--- config.mk ---
export PLATFORM = ihp-sg13g2
export DESIGN_NAME = seq_bcd_converter
export DESIGN_NICKNAME = d
export VERILOG_FILES = /design/src/rtl/seq_bcd_converter.sv
export SDC_FILE = /design/constraint.sdc
export NUM_CORES = 1
export LEC_CHECK = 0
export ABC_CLOCK_PERIOD_IN_PS = 1040
export BUFFER_PORTS_ARGS = -buffer_cell sg13g2_buf_2
export CAP_MARGIN = 20
export CORE_ASPECT_RATIO = 0.9
export CORE_MARGIN = 20
export CORE_UTILIZATION = 54
export CTS_BUF_LIST = sg13g2_buf_8 sg13g2_buf_16
export CTS_CLUSTER_SIZE = 6
export DETAILED_ROUTE_END_ITERATION = 8
export PLACE_DENSITY = 0.79
export SETUP_SLACK_MARGIN = 0.1
export SYNTH_ARGS = -nofsm -noshare
export SYNTH_HDL_FRONTEND = slang
export SYNTH_SLANG_ARGS = --single-unit
--- constraint.sdc ---
create_clock -name clk -period 1.04 [get_ports clk]
set_input_delay 0.156 -clock clk [delete_from_list [all_inputs] [get_ports clk]]
set_output_delay 0.156 -clock clk [all_outputs]
set_load 0.03 [all_outputs]
--- src/rtl/seq_bcd_converter.sv ---
// Sequential double-dabble converter: signed/unsigned binary product to sign + packed BCD.
// One shift per clock; the result registers update only when a conversion completes.
//
// state   | meaning
// --------+---------------------------------------------------------------
// ST_IDLE | waiting for start; magnitude and pending sign captured on start
// ST_LOAD | clear BCD scratch, load magnitude into shift register
// ST_SHIFT| add-3 adjust then shift, WIDTH iterations
// ST_DONE | one-cycle done pulse; bcd/sign/valid already registered
module seq_bcd_converter #(
   parameter int WIDTH  = 16,
   parameter int DIGITS = 5
) (
   input  logic                  clk,
   input  logic                  rst,
   input  logic                  clr,
   input  logic                  start,
   input  logic                  signed_mode,
   input  logic [WIDTH-1:0]      binary,
   output logic                  busy,
   output logic                  done,
   output logic                  valid,
   output logic                  sign,
   output logic [4*DIGITS-1:0]   bcd
);

   localparam int BW = 4 * DIGITS;
   localparam int CW = $clog2(WIDTH + 1);
   localparam logic [CW-1:0] LAST_CNT = CW'(WIDTH - 1);

   typedef enum logic [1:0] {
      ST_IDLE,
      ST_LOAD,
      ST_SHIFT,
      ST_DONE
   } state_t;

   state_t           state_q, state_d;
   logic [WIDTH-1:0] mag_q, mag_d;
   logic             pend_sign_q, pend_sign_d;
   logic [WIDTH-1:0] shift_q, shift_d;
   logic [BW-1:0]    scratch_q, scratch_d;
   logic [CW-1:0]    cnt_q, cnt_d;
   logic [BW-1:0]    bcd_q, bcd_d;
   logic             sign_q, sign_d;
   logic             valid_q, valid_d;

   logic [BW-1:0]    adj;
   logic [BW-1:0]    scratch_nxt;
   logic [WIDTH-1:0] mag_in;
   logic             neg_in;

   // Add-3 correction so each digit carries correctly on the following shift.
   always_comb begin
      adj = scratch_q;
      for (int i = 0; i < DIGITS; i++) begin
         if (scratch_q[4*i +: 4] >= 4'd5) begin
            adj[4*i +: 4] = scratch_q[4*i +: 4] + 4'd3;
         end
      end
   end

   assign scratch_nxt = {adj[BW-2:0], shift_q[WIDTH-1]};

   // Most-negative input negates to itself, which is the correct unsigned magnitude.
   assign neg_in = signed_mode & binary[WIDTH-1];
   assign mag_in = neg_in ? (~binary + WIDTH'(1)) : binary;

   always_comb begin
      state_d     = state_q;
      mag_d       = mag_q;
      pend_sign_d = pend_sign_q;
      shift_d     = shift_q;
      scratch_d   = scratch_q;
      cnt_d       = cnt_q;
      bcd_d       = bcd_q;
      sign_d      = sign_q;
      valid_d     = valid_q;

      if (clr) begin
         state_d     = ST_IDLE;
         mag_d       = '0;
         pend_sign_d = 1'b0;
         shift_d     = '0;
         scratch_d   = '0;
         cnt_d       = '0;
         bcd_d       = '0;
         sign_d      = 1'b0;
         valid_d     = 1'b0;
      end else begin
         case (state_q)
            ST_IDLE: begin
               if (start) begin
                  mag_d       = mag_in;
                  pend_sign_d = neg_in;
                  state_d     = ST_LOAD;
               end
            end
            ST_LOAD: begin
               scratch_d = '0;
               shift_d   = mag_q;
               cnt_d     = '0;
               state_d   = ST_SHIFT;
            end
            ST_SHIFT: begin
               scratch_d = scratch_nxt;
               shift_d   = {shift_q[WIDTH-2:0], 1'b0};
               cnt_d     = cnt_q + CW'(1);
               if (cnt_q == LAST_CNT) begin
                  bcd_d   = scratch_nxt;
                  sign_d  = pend_sign_q;
                  valid_d = 1'b1;
                  state_d = ST_DONE;
               end
            end
            ST_DONE: begin
               state_d = ST_IDLE;
            end
            default: begin
               state_d = ST_IDLE;
            end
         endcase
      end
   end

   always_ff @(posedge clk or negedge rst) begin
      if (!rst) begin
         state_q     <= ST_IDLE;
         mag_q       <= '0;
         pend_sign_q <= 1'b0;
         shift_q     <= '0;
         scratch_q   <= '0;
         cnt_q       <= '0;
         bcd_q       <= '0;
         sign_q      <= 1'b0;
         valid_q     <= 1'b0;
      end else begin
         state_q     <= state_d;
         mag_q       <= mag_d;
         pend_sign_q <= pend_sign_d;
         shift_q     <= shift_d;
         scratch_q   <= scratch_d;
         cnt_q       <= cnt_d;
         bcd_q       <= bcd_d;
         sign_q      <= sign_d;
         valid_q     <= valid_d;
      end
   end

   assign busy  = (state_q != ST_IDLE);
   assign done  = (state_q == ST_DONE);
   assign valid = valid_q;
   assign sign  = sign_q;
   assign bcd   = bcd_q;

endmodule

# Yosys cells after proc, flatten, opt, wreduce, memory -nomap -nowiden
# Cells that the tools add are included.
# classes
add_sub_neg,7
n_lt_le_gt_ge,5
n_eq_ne,6
mux,31
n_bitwise,2
n_reduce_logical,10
# ops
op,count
16-bit 2-to-1 mux,5
20-bit 2-to-1 mux,4
20-bit case mux with 2 select lines,1
16-bit case mux with 2 select lines,1
4-bit by 3-bit greater-or-equal comparator with 1-bit output (second input constant),5
16-bit by 1-bit adder with 16-bit output (second input constant),1
4-bit by 2-bit adder with 4-bit output (second input constant),4
4-bit 2-to-1 mux,4
16-bit NOT,1
5-bit case mux with 2 select lines,1
2-bit nonzero test,5
1-bit 2-to-1 mux,9
2-bit case mux with 4 select lines,1
2-bit 2-to-1 mux,3
3-bit != test (second input constant),2
2-bit AND reduction,3
5-bit by 1-bit adder with 5-bit output (second input constant),1
5-bit by 4-bit == test with 1-bit output (second input constant),1
5-bit 2-to-1 mux,1
2-bit == test (second input constant),2
3-bit by 2-bit adder with 3-bit output (second input constant),1
3-bit 2-to-1 mux,1
3-bit nonzero test,1
2-bit by 1-bit == test with 1-bit output (second input constant),1
other kinds (2),2
# word_totals
ff_bits,82
in_bits,21
output_inout_bits,24
wordCells,70

# Longest topological paths before layout
# Gate-level depths: netlist (run 1).
# depth
depth_word,6
depth_mapped,8
depth_no_buf,5

# Worst setup path before layout (run 1)
# OpenSTA, ideal clock, no wires.
# synth_timing
path_kind,register -> register
start,reg state_q[0]
end,reg mag_q[12]
setup_time_ns,0.121
arrival_ns,1.043
t_required_ns,0.919
path_slack_ns,-0.124
stages_incl_launch_ff,9
path_buffers,3
synth_period_minus_slack_ns,1.164
path_cell_list,dfrbpq_1 buf_8 nor2_1 inv_1 nor3_1 buf_4 buf_8 nand4_1 nand3_1
# synth_via
elab_chain_cells,3
# synth_rtl
element,line_no,text
start: declaration,38,"state_t state_q, state_d;"
start signal: assignment,138,state_q <= state_d;
2-bit zero test,91,case (state_q)
2-bit nonzero test (no line),n/a,
2-bit AND reduction (no line),n/a,
end signal: assignment,139,mag_q <= mag_d;
end: declaration,39,"logic [WIDTH-1:0] mag_q, mag_d;"
# Every way passes these cells.
# A chain may end at the register's enable or synchronous reset.

# Worst setup path after layout (run 1)
# layout_timing
start,reg state_q[1]
end,reg cnt_q[4]
# layout_via
elab_chain_cells,3
elab_cells_between_ends,5
classes_between,2 x eq/ne; 2 x mux; 1 x reduce/logical
# layout_rtl
element,line_no,text
2-bit == test or 2-bit by 1-bit == test with 1-bit output (tied branches),91,
5-bit case mux with 2 select lines,91,
5-bit 2-to-1 mux,80,if (clr) begin
end signal: assignment,143,cnt_q <= cnt_d;
end: declaration,43,"logic [CW-1:0] cnt_q, cnt_d;"
# Several ways; a longest one is shown, not always the timed one.

==> metrics.csv, run 1 <==
stage;metric;value;unit
run_status;status;finished with violations;
run_status;failing checks;max-fanout violations, negative setup slack;
routing;DRC;0;
logic_synthesis;Cell variety after synth;32;
clock_tree;Skew-Pair Late Insertion Delay;0.29;ns
critical_path;reg-to-reg setup timing slack;-0.09;ns
cells_and_area;Antenna Cells;0;
floorplanning;# IOs;45;
placement;global placer's final weighted congestion;0.533;
critical_path;kind of start point of the critical path;register;
critical_path;crit path cell chain;buf_4 -> xnor2_1 -> nor2b_2 -> buf_8 -> a21oi_1 -> o21ai_1;
floorplanning;chip width;170;um
critical_path;RR Endpoint;cnt_q[4];
global_routing;largest net degree at the start of global routing;17;
clock_tree;hold_buf cts;0;
cells_and_area;Core Util, Final;73.1;%
cells_and_area;commonest non-fill, non-tap cell in the layout;dfrbpq_1;
cells_and_area;fin nets;681;
global_routing;vias in the first global route;4163;
routing;DRT antenna net count;0;
routing;DRT Pass-1 Iters;5;
sta;final worst setup slack;-0.0853;ns
pwr;power per cell area;802;mW/mm^2
job;max_cap viols;0;
sta;actual slew at the worst max-slew pin;0.268;ns
cells_and_area;Area Growth Syn to Fin;30.9;%
sta;Final Slew Violations;0;
logic_synthesis;syn avg cell area;15.6;sq um
critical_path;crit-path max cell delay;0.23;ns
global_routing;antenna violations before repair;0;
floorplanning;initial core utilization;55.8;%
logic_synthesis;register area share after synthesis;49.0;%
pwr;worst vdd ir;13.1;mV
sta;Final Cycle Share;108;%
critical_path;crit end category;register;
clock_tree;Num CTS Buffers;17;
sta;Final min period;1.13;ns
clock_tree;Max clock buf depth;2;
worst_hold_path;Worst Hold Endpoint;mag_q[15];
floorplanning;row cnt;30;
logic_synthesis;Net Count, Synth;548;
clock_tree;# H-tree levels;4;
cells_and_area;share of layout cells above drive strength 1;23.9;%
logic_synthesis;Cells after Synth;527;
clock_tree;clock tree sinks;82;
critical_path;launch point of the worst reg-to-reg path;state_q[1];
placement;# port buffers;44;
logic_synthesis;Warnings, synthesis;1;
floorplanning;die outline area;0.0267;sq mm
critical_path;slowest stage cell, crit path;nor2b_2;
critical_path;crit-path max FO;6;
clock_tree;CTS tree;built;
sta;total negative setup slack;-0.965;ns
placement;HPWL after DPL;11.7;mm
logic_synthesis;Synth Register Bits;82;
routing;detailed-route wire length per cell;27.3;um
worst_hold_path;beginning of the worst hold path;binary[15];
sta;final setup violating endpoints;37;
sta;f_max;889;MHz
critical_path;kind of critical path;register to register;
logic_synthesis;Mapped Area;0.00821;sq mm
floorplanning;core area;0.0147;sq mm
global_routing;first-pass GRT wire length;26.1;mm
critical_path;Arr. time, crit path;1.27;ns
pwr;Leak;351;nW
routing;Routed Wire Length;18.4;mm
global_routing;overflow left after global routing;0;
worst_hold_path;hold crit path type;primary input to register;
routing;Iteration-0 DRC Markers;295;
clock_tree;CTS root buf;buf_8;
cells_and_area;Fill cells;567;
placement;pre-CTS WS;-0.0444;ns
critical_path;worst reg-to-reg path cell count;6;
routing;DR vias/cell;6.57;
global_routing;GRT Util Overall;8.51;%
sta;Hold Fails Final Rpt;0;
cells_and_area;most frequent cells in the layout;dfrbpq_1 (77), buf_2 (65), inv_1 (52);
sta;Rel. slew slack;89.3;%
floorplanning;die height;157;um
worst_hold_path;hold depth;3;
clock_tree;Clk pin slew, worst setup/hold paths;0.03;ns
routing;Vias;4421;
sta;skew final;0.00386;ns
floorplanning;Tapcells;0;
sta;max-fanout violation count;1;
sta;RSZ-0062 raised after global routing;yes;
critical_path;required time worst endpoint;1.19;ns
cells by family after synthesis:
| logic type | count (synthesis) | synth area share [%] |
|---|---|---|
| and+or+nand+nor | 208 | 22.7 |
| DFF | 82 | 49.0 |
| xor gates and xnor gates | 14 | 2.48 |
| buffers and inverters | 79 | 7.19 |
| AOI/OAI and AO/OA | 134 | 16.5 |
| muxes | 10 | 2.21 |
cells in the mapped netlist:
| cell type | n | area, sq um |
|---|---|---|
| nor2b_1 | 14 | 127 |
| dfrbpq_1 | 82 | 4020 |
| nor3_2 | 1 | 16.3 |
| or4_2 | 1 | 16.3 |
| or2_1 | 7 | 63.5 |
| buf_1 | 32 | 232 |
| or4_1 | 4 | 58.1 |
| nand2_1 | 46 | 334 |
| nor4_2 | 3 | 65.3 |
| inv_1 | 38 | 207 |
| nand2b_1 | 27 | 245 |
| buf_4 | 2 | 29.0 |
| mux2_1 | 10 | 181 |
| buf_8 | 4 | 94.3 |
| a21oi_2 | 1 | 14.5 |
| buf_2 | 3 | 27.2 |
| nor4_1 | 3 | 32.7 |
| a22oi_1 | 20 | 217 |
| nor2_1 | 42 | 305 |
| and2_1 | 11 | 99.8 |
| and4_1 | 1 | 14.5 |
| a221oi_1 | 2 | 29.0 |
| a21oi_1 | 46 | 417 |
| nor3_1 | 8 | 72.6 |
| xnor2_1 | 12 | 174 |
| o21ai_1 | 42 | 381 |
| and3_1 | 1 | 12.7 |
| nand3_1 | 20 | 181 |
| nand4_1 | 12 | 131 |
| xor2_1 | 2 | 29.0 |
| a21o_1 | 23 | 292 |
| nand3b_1 | 7 | 88.9 |
registers in the layout (all words and copies together), names as in the netlist:
signal	flops
cnt_q	5
pend_sign_q	1
scratch_q	20
bcd	20
sign	1
shift_q	16
mag_q	16
state_q	2
valid	1
where the power goes:
part | switching (mW) | internal, mW
logic | 0.387 | 0.416
registers | 0.0383 | 4.38
clock network | 1.05 | 2.34
total | 1.48 | 7.14
final cells by class:
class	count	area (sq um)	area share (%)
flip-flops and latches	82	4030	37.5
clock inverters	15	81.6	0.760
clock buffers	17	749	6.98
repair buffers	155	1960	18.2
inverters	38	212	1.98
multi-input cells	366	3710	34.6
critical path: cells and delay by family (launching register included):
family	cells	cell delay (ns)
buffers and inverters	2	0.25
and+or+nand+nor	1	0.23
AOI/OAI and AO/OA	2	0.18
xor gates and xnor gates	1	0.10
DFF	1	0.22
timing repair:
item	4_1_cts	5_1_grt
pin swaps	34	20
endpoints found under the setup margin	79	74
setup buffers	14	12
gates resized for setup	58	47
worst max path at each step:
| stage | start | end | slack [ns] | cells past startpoint |
|---|---|---|---|---|
| 2_1_floorplan | cnt_q[0] | bcd[6] | 0.004 | 7 |
| 3_3_place_gp | state_q[0] | mag_q[10] | -0.0009 | 8 |
| 3_5_place_dp | state_q[1] | scratch_q[0] | -0.04 | 6 |
| 4_1_cts | state_q[0] | mag_q[10] | 0.004 | 8 |
| 5_1_grt | cnt_q[3] | bcd[11] | -0.14 | 6 |
| 6_report | state_q[1] | cnt_q[4] | -0.09 | 6 |
per-layer routing:
metal	GRT usage, %	wire length [um]
Metal2	21.7	9370
Metal4	0.0878	1190
Metal5	0	2
Metal3	13.3	7810
through the flow:
stage / std cells / hold WS [ns] / total power [mW] / cell area [sq um]
after floorplan: 527 / 0.253 / 4.76 / 8280
after global placement: 615 / 0.274 / 4.95 / 8980
after detailed placement: 615 / 0.279 / 4.97 / 8980
after CTS: 661 / 0.0495 / 8.46 / 10300
after global routing: 673 / 0.0484 / 8.81 / 10700
final: 673 / 0.0619 / 8.61 / 10700
Power figures use the tool's default switching activity.
==> inputs of run 2 (changes only) <==
--- a/config.mk
+++ b/config.mk
@@ -6,4 +6,5 @@
 export NUM_CORES = 1
 export LEC_CHECK = 0
+export ABC_AREA = 1
 export ABC_CLOCK_PERIOD_IN_PS = 1040
 export BUFFER_PORTS_ARGS = -buffer_cell sg13g2_buf_2
@@ -11,9 +12,9 @@
 export CORE_ASPECT_RATIO = 0.9
 export CORE_MARGIN = 20
-export CORE_UTILIZATION = 54
+export CORE_UTILIZATION = 52
 export CTS_BUF_LIST = sg13g2_buf_8 sg13g2_buf_16
 export CTS_CLUSTER_SIZE = 6
 export DETAILED_ROUTE_END_ITERATION = 8
-export PLACE_DENSITY = 0.79
+export PLACE_DENSITY = 0.77
 export SETUP_SLACK_MARGIN = 0.1
 export SYNTH_ARGS = -nofsm -noshare
==> constraint.sdc (replaced) <==
create_clock -name clk -period 1.04 [get_ports clk]
set_input_delay 0.208 -clock clk [delete_from_list [all_inputs] [get_ports clk]]
set_output_delay 0.208 -clock clk [all_outputs]
set_load 0.03 [all_outputs]
==> metrics.csv, run 2 <==
stage;metric;value;unit;change
cells_and_area;Area Growth Syn to Fin;45.3;%;was 30.9%
sta;Final Slew Violations;0;;unchanged
placement;# port buffers;44;;unchanged
clock_tree;hold_buf cts;0;;unchanged
sta;max-fanout violation count;1;;unchanged
sta;RSZ-0062 raised after global routing;yes;;unchanged
cells_and_area;fin area;0.0102;sq mm;was 0.0107 sq mm
routing;DRT Metal2 WL;9.22;mm;was 9.37 mm
logic_synthesis;syn avg cell area;15.6;sq um;about the same
clock_tree;# H-tree levels;4;;unchanged
sta;f_max;837;MHz;was 889 MHz
critical_path;required time worst endpoint;1.17;ns;was 1.19 ns
cells_and_area;commonest non-fill, non-tap cell in the layout;dfrbpq_1;;unchanged
clock_tree;clock tree sinks;82;;unchanged
cells_and_area;Antenna Cells;0;;unchanged
critical_path;CP bufs+invs;6;;was 2
cells_and_area;Fill cells;454;;was 567
routing;DRC;0;;unchanged
logic_synthesis;Net Count, Synth;474;;was 548
logic_synthesis;Warnings, synthesis;1;;unchanged
routing;Vias;4011;;was 4421
logic_synthesis;Mapped Area;0.00705;sq mm;was 0.00821 sq mm
clock_tree;CTS root buf;buf_8;;unchanged
placement;Placed Instance Area;0.00812;sq mm;was 0.00898 sq mm
global_routing;overflow left after global routing;0;;unchanged
floorplanning;Tapcells;0;;unchanged
global_routing;GRT Util Overall;8.31;%;was 8.51%
cells_and_area;share of layout cells above drive strength 1;34.5;%;was 23.9%
logic_synthesis;Top FF cell, synth;dfrbpq_1;;unchanged
global_routing;antenna violations before repair;0;;unchanged
cells_and_area;Register Area;0.00402;sq mm;was 0.00403 sq mm
clock_tree;Clk pin slew, worst setup/hold paths;0.03;ns;about the same
worst_hold_path;beginning of the worst hold path;binary[15];;unchanged
placement;HPWL after DPL;10.2;mm;was 11.7 mm
floorplanning;core area;0.0130;sq mm;was 0.0147 sq mm
routing;DRT antenna net count;0;;unchanged
routing;top routing layer used;Metal4;;was Metal5
pwr;Pwr Total;8.68;mW;was 8.61 mW
floorplanning;row cnt;28;;was 30
clock_tree;CTS tree;built;;unchanged
cells_and_area;Multi-input gate area;0.00285;sq mm;was 0.00371 sq mm
sta;final worst setup slack;-0.155;ns;was -0.0853 ns
pwr;Clk pwr share;38.9;%;was 39.4%
sta;Hold Fails Final Rpt;0;;unchanged
routing;Iteration-0 DRC Markers;285;;was 295
pwr;combinational share of power;8.9;%;was 9.3%
logic_synthesis;Cell variety after synth;19;;was 32
critical_path;launch point of the worst reg-to-reg path;state_q[1];;unchanged
logic_synthesis;share of the synthesized area in the top cell type;57.0;%;was 49.0%
logic_synthesis;Cells after Synth;453;;was 527
logic_synthesis;Post-synth top cells;nand2_1 (94), dfrbpq_1 (82), inv_1 (65);;was dfrbpq_1 (82), a21oi_1 (46), nand2_1 (46)
critical_path;family with the most delay on the worst path;buffers and inverters;;unchanged
critical_path;slowest stage cell, crit path;dfrbpq_2;;was nor2b_2
run_status;status;finished with violations;;unchanged
worst_hold_path;hold depth;3;;unchanged
pwr;sw frac;17.1;%;was 17.2%
job;max_cap viols;0;;unchanged
placement;global placer's final weighted congestion;0.515;;was 0.533
routing;routed wl Metal3;6.60;mm;was 7.81 mm
sta;Final Cycle Share;115;%;was 108%
run_status;failing checks;max-fanout violations, negative setup slack;;unchanged
clock_tree;Num CTS Buffers;17;;unchanged
logic_synthesis;most frequent cell after synthesis;nand2_1;;was dfrbpq_1
critical_path;kind of start point of the critical path;register;;unchanged
pwr;sequential power share;52.2;%;was 51.3%
floorplanning;# IOs;45;;unchanged
clock_tree;Skew-Pair Late Insertion Delay;0.30;ns;was 0.29 ns
critical_path;Arr. time, crit path;1.33;ns;was 1.27 ns
pwr;worst vdd ir;7.23;mV;was 13.1 mV
critical_path;crit-path max FO;8;;was 6
floorplanning;initial core utilization;54.4;%;was 55.8%
sta;Rel. slew slack;89.8;%;was 89.3%
worst_hold_path;hold crit path type;primary input to register;;unchanged
logic_synthesis;Synth area leader;dfrbpq_1;;unchanged
critical_path;reg-to-reg setup timing slack;-0.16;ns;was -0.09 ns
critical_path;crit path cell chain;inv_4 -> nor2_2 -> buf_2 -> buf_8 -> nand2_2 -> inv_4 -> buf_8 -> buf_16 -> nand2_2 -> o21ai_1;;was buf_4 -> xnor2_1 -> nor2b_2 -> buf_8 -> a21oi_1 -> o21ai_1
pwr;Leak;278;nW;was 351 nW
sta;skew final;0.0155;ns;was 0.00386 ns
pwr;Psw;1.49;mW;was 1.48 mW
sta;final setup violating endpoints;60;;was 37
pwr;power per cell area;848;mW/mm^2;was 802 mW/mm^2
routing;DRT Pass-1 Iters;5;;unchanged
global_routing;first-pass GRT wire length;22.9;mm;was 26.1 mm
routing;DR vias/cell;6.36;;was 6.57
sta;Final min period;1.20;ns;was 1.13 ns
pwr;internal power;7.19;mW;was 7.14 mW
critical_path;kind of critical path;register to register;;unchanged
routing;detailed-route wire length per cell;27.8;um;was 27.3 um
placement;placed cell count;551;;was 615
cells_and_area;fin nets;640;;was 681
logic_synthesis;synth top area cells;dfrbpq_1 (57%), nand2_1 (9.7%), o21ai_1 (8.0%);;was dfrbpq_1 (49%), a21oi_1 (5.1%), o21ai_1 (4.6%)
floorplanning;die outline area;0.0245;sq mm;was 0.0267 sq mm
critical_path;worst reg-to-reg path cell count;10;;was 6
floorplanning;die height;150;um;was 157 um
clock_tree;Max clock buf depth;2;;unchanged
critical_path;RR Endpoint;scratch_q[13];;was cnt_q[4]
critical_path;crit-path max cell delay;0.21;ns;was 0.23 ns
routing;Routed Wire Length;17.5;mm;was 18.4 mm
cells_and_area;most frequent cells in the layout;dfrbpq_1 (78), inv_1 (66), buf_2 (65);;was dfrbpq_1 (77), buf_2 (65), inv_1 (52)
logic_synthesis;Synth Register Bits;82;;unchanged
global_routing;largest net degree at the start of global routing;17;;unchanged
cells_and_area;count of non-filler cells in the finished layout;631;;was 673
logic_synthesis;register area share after synthesis;57.0;%;was 49.0%
global_routing;vias in the first global route;3655;;was 4163
worst_hold_path;Worst Hold Endpoint;mag_q[15];;unchanged
floorplanning;chip width;163;um;was 170 um
critical_path;crit end category;register;;unchanged
sta;actual slew at the worst max-slew pin;0.257;ns;was 0.268 ns
routing;routed wl Metal4;1.71;mm;was 1.19 mm
[run 2: routing by layer]
layer / up-vias / track usage (%)
Metal2: 1873 / 21.8
Metal1: 1895 / -
Metal5: - / 0
Metal3: 243 / 12.3
Metal4: 0 / 0.480
[run 2: layout make-up]
type,count,area share [%]
flip-flops and latches,82,39.3
multi-input cells,291,27.8
repair buffers,162,20.9
clock buffers,17,7.31
inverters,65,3.93
clock inverters,14,0.744
[run 2: repair_timing]
action | CTS | global route
cloned | 0 | 0
setup buffers | 34 | 15
pin swaps | 15 | 21
endpoints found under the setup margin | 73 | 83
resized for setup | 61 | 89
[run 2: logic make-up after synthesis]
family                    synth area share, %
AOI/OAI and AO/OA                        15.1
xor gates and xnor gates                 1.85
buffers and inverters                    6.56
DFF                                      57.0
muxes                                    1.29
and+or+nand+nor                          18.2
[run 2: stage by stage]
| stage | TNS [ns] | utilization [%] | hold WS (ns) | worst slack, ns |
|---|---|---|---|---|
| 3_3_place_gp | -1.56 | 62.7 | 0.278 | -0.259 |
| 4_1_cts | 0 | 73.8 | 0.100 | 0.0144 |
| 2_1_floorplan | -1.47 | - | 0.268 | -0.337 |
| 5_1_grt | -7.50 | 79.1 | 0.126 | -0.234 |
| 6_report | -2.76 | 79.1 | 0.115 | -0.155 |
| 3_5_place_dp | -2.16 | 62.7 | 0.280 | -0.304 |
[run 2: tightest hold or removal path: cells and delay by family]
kind                   cells  cell delay [ns]
AO/OA/AOI/OAI              1             0.06
buffers and inverters      1             0.06
AND/OR/NAND/NOR            1             0.04
[run 2: worst max path at each step]
stage | startpoint | cells after the start | slack (ns) | to
4_1_cts | binary[0] | 10 | 0.01 | mag_q[15]
2_1_floorplan | binary[0] | 9 | -0.34 | mag_q[15]
6_report | state_q[1] | 10 | -0.16 | scratch_q[13]
3_5_place_dp | binary[0] | 10 | -0.30 | mag_q[15]
3_3_place_gp | binary[0] | 12 | -0.26 | mag_q[13]
5_1_grt | state_q[1] | 10 | -0.23 | scratch_q[13]
[run 2: power groups by stage]
stage	sequential [mW]	clock, mW	combinational [mW]
floorplan	4.54	0	0.225
global placement	4.54	0	0.439
detailed placement	4.55	0	0.456
CTS	4.52	3.41	0.571
global route	4.54	3.53	0.816
finish	4.53	3.38	0.769
==> inputs of run 3 (changes only) <==
--- a/config.mk
+++ b/config.mk
@@ -13,5 +13,5 @@
 export CORE_MARGIN = 20
 export CORE_UTILIZATION = 52
-export CTS_BUF_LIST = sg13g2_buf_8 sg13g2_buf_16
+export CTS_BUF_LIST = sg13g2_buf_4 sg13g2_buf_8 sg13g2_buf_16
 export CTS_CLUSTER_SIZE = 6
 export DETAILED_ROUTE_END_ITERATION = 8
==> constraint.sdc (replaced) <==
create_clock -name clk -period 1.04 [get_ports clk]
set_input_delay 0.312 -clock clk [delete_from_list [all_inputs] [get_ports clk]]
set_output_delay 0.312 -clock clk [all_outputs]
set_load 0.03 [all_outputs]
==> metrics.csv, run 3 (synthesis gave the netlist of run 2 again) <==
stage;metric;value;unit;change
run_status;status;finished with violations;;unchanged
run_status;failing checks;max-fanout violations, negative setup slack;;unchanged
sta;final worst setup slack;-0.197;ns;was -0.155 ns
critical_path;slowest stage cell, crit path;dfrbpq_2;;unchanged
critical_path;required time worst endpoint;1.34;ns;was 1.17 ns
floorplanning;initial core utilization;54.4;%;unchanged
cells_and_area;Area Growth Syn to Fin;51.7;%;was 45.3%
routing;DR vias/cell;6.53;;was 6.36
pwr;Clk pwr share;39.4;%;was 38.9%
floorplanning;row cnt;28;;unchanged
floorplanning;# IOs;45;;unchanged
placement;placed cell count;557;;was 551
placement;# port buffers;44;;unchanged
job;max_cap viols;0;;unchanged
pwr;combinational share of power;9.3;%;was 8.9%
sta;f_max;809;MHz;was 837 MHz
floorplanning;die height;150;um;unchanged
global_routing;antenna violations before repair;0;;unchanged
pwr;Leak;267;nW;was 278 nW
global_routing;GRT Util Overall;9.91;%;was 8.31%
critical_path;CP bufs+invs;7;;was 6
cells_and_area;fin nets;650;;was 640
sta;actual slew at the worst max-slew pin;0.326;ns;was 0.257 ns
critical_path;worst reg-to-reg path cell count;12;;was 10
routing;Vias;4183;;was 4011
sta;Rel. slew slack;87.0;%;was 89.8%
global_routing;largest net degree at the start of global routing;17;;unchanged
sta;Final Cycle Share;119;%;was 115%
cells_and_area;share of layout cells above drive strength 1;37.8;%;was 34.5%
sta;Final Slew Violations;0;;unchanged
clock_tree;Clk pin slew, worst setup/hold paths;0.04;ns;was 0.03 ns
sta;Hold Fails Final Rpt;0;;unchanged
placement;pre-CTS WS;-0.396;ns;was -0.304 ns
routing;Routed Wire Length;19.4;mm;was 17.5 mm
clock_tree;CTS root buf;buf_4;;was buf_8
critical_path;Arr. time, crit path;1.54;ns;was 1.33 ns
placement;global placer's final weighted congestion;0.511;;was 0.515
clock_tree;CTS tree;built;;unchanged
pwr;internal power;7.26;mW;was 7.19 mW
pwr;sw frac;18.1;%;was 17.1%
routing;DRT antenna net count;0;;unchanged
critical_path;kind of start point of the critical path;register;;unchanged
worst_hold_path;hold crit path type;primary input to register;;unchanged
clock_tree;Num CTS Buffers;17;;unchanged
sta;total negative setup slack;-7.70;ns;was -2.76 ns
cells_and_area;most frequent cells in the layout;buf_1 (71), inv_1 (68), o21ai_1 (62);;was dfrbpq_1 (78), inv_1 (66), buf_2 (65)
worst_hold_path;hold depth;3;;unchanged
critical_path;Levels on crit path;12;;was 10
clock_tree;hold_buf cts;0;;unchanged
floorplanning;die outline area;0.0245;sq mm;unchanged
pwr;worst vdd ir;14.4;mV;was 7.23 mV
floorplanning;Tapcells;0;;unchanged
critical_path;family with the most delay on the worst path;buffers and inverters;;unchanged
placement;HPWL after DPL;10.0;mm;was 10.2 mm
routing;DRC;0;;unchanged
cells_and_area;commonest non-fill, non-tap cell in the layout;buf_1;;was dfrbpq_1
cells_and_area;Core Util, Final;82.6;%;was 79.1%
clock_tree;clock tree sinks;82;;unchanged
floorplanning;core area;0.0130;sq mm;unchanged
routing;detailed-route wire length per cell;30.3;um;was 27.8 um
global_routing;vias in the first global route;3916;;was 3655
floorplanning;chip width;163;um;unchanged
routing;Iteration-0 DRC Markers;483;;was 285
pwr;Psw;1.60;mW;was 1.49 mW
cells_and_area;count of non-filler cells in the finished layout;641;;was 631
sta;RSZ-0062 raised after global routing;yes;;unchanged
global_routing;overflow left after global routing;0;;unchanged
pwr;power per cell area;828;mW/mm^2;was 848 mW/mm^2
routing;DRT Pass-1 Iters;5;;unchanged
sta;max-fanout violation count;1;;unchanged
clock_tree;Skew-Pair Late Insertion Delay;0.46;ns;was 0.30 ns
cells_and_area;Antenna Cells;0;;unchanged
sta;Final min period;1.24;ns;was 1.20 ns
clock_tree;# H-tree levels;4;;unchanged
sta;skew final;0.00494;ns;was 0.0155 ns
sta;final setup violating endpoints;100;;was 60
global_routing;first-pass GRT wire length;27.1;mm;was 22.9 mm
critical_path;crit end category;register;;unchanged
clock_tree;Max clock buf depth;2;;unchanged
critical_path;kind of critical path;register to register;;unchanged
critical_path;crit-path max cell delay;0.21;ns;about the same
critical_path;crit path cell chain;inv_4 -> nand2_2 -> buf_1 -> buf_1 -> buf_2 -> nand2_2 -> nand2_2 -> buf_2 -> inv_4 -> buf_2 -> nand2_1 -> o21ai_1;;was inv_4 -> nor2_2 -> buf_2 -> buf_8 -> nand2_2 -> inv_4 -> buf_8 -> buf_16 -> nand2_2 -> o21ai_1
critical_path;crit-path max FO;4;;was 8
pwr;sequential power share;51.3;%;was 52.2%
[run 3: changes by cell type in the layout (fill, tap and decap cells not counted), moves of 7 or more]
cell,before,now
buf_8,35,47
nor2_1,17,10
a21oi_2,5,13
nor2_2,17,24
buf_1,52,71
buf_2,65,38
dfrbpq_2,4,26
dfrbpq_1,78,56
a21oi_1,25,17
[run 3: path summary, 6_finish.rpt]
path | start | end | slack [ns]
worst max-delay path | state_q[0] | scratch_q[6] | -0.20
worst min-delay path | binary[15] | mag_q[15] | 0.04
worst max register to register | state_q[0] | scratch_q[6] | -0.20
worst min register to register | pend_sign_q | sign | 0.30
max in group asynchronous | rst | shift_q[12] | 0.56
min in group asynchronous | rst | bcd[15] | 0.25
[run 3: layer usage]
layer   track usage [%]  wire, um  part of all wire (%)  vias up
Metal5                0        59                  0.30        -
Metal4             1.46      1890                   9.7       11
Metal3             13.1      7160                    37      281
Metal1                -         -                     -     1933
Metal2             27.3     10300                    53     1958
[run 3: tightest hold or removal path, delay by kind of cell]
kind	cells	cell delay (ns)
buf+inv	1	0.07
simple gates	1	0.03
compound gates	1	0.05
[run 3: layout make-up]
class / count / area, sq um
inverters: 65 / 406
fillers: 410 / 2260
repair buffers: 172 / 2510
multi-input cells: 291 / 2900
clock buffers: 17 / 740
flip-flops and latches: 82 / 4060
clock inverters: 14 / 76.2
[run 3: stage by stage]
step	cell area, sq um	power (mW)	hold slack [ns]
finish	10700	8.86	0.0417
global route	10700	9.05	0.0269
CTS	10300	8.62	0.0345
detailed placement	8180	5.01	0.280
global placement	8180	4.99	0.278
floorplan	7270	4.78	0.268
[run 3: timing repair]
action | in CTS | in global routing
pin swaps | 20 | 14
endpoints found under the setup margin | 79 | 105
resized for setup | 164 | 45
setup buffers | 39 | 14
cloned | 0 | 0
[run 3: power by group through the flow]
stage | Sequential (mW) | Combinational (mW) | Clock, mW
global placement | 4.54 | 0.446 | 0
CTS | 4.52 | 0.648 | 3.45
finish | 4.55 | 0.826 | 3.49
global route | 4.55 | 0.870 | 3.63
detailed placement | 4.55 | 0.464 | 0
floorplan | 4.54 | 0.246 | 0
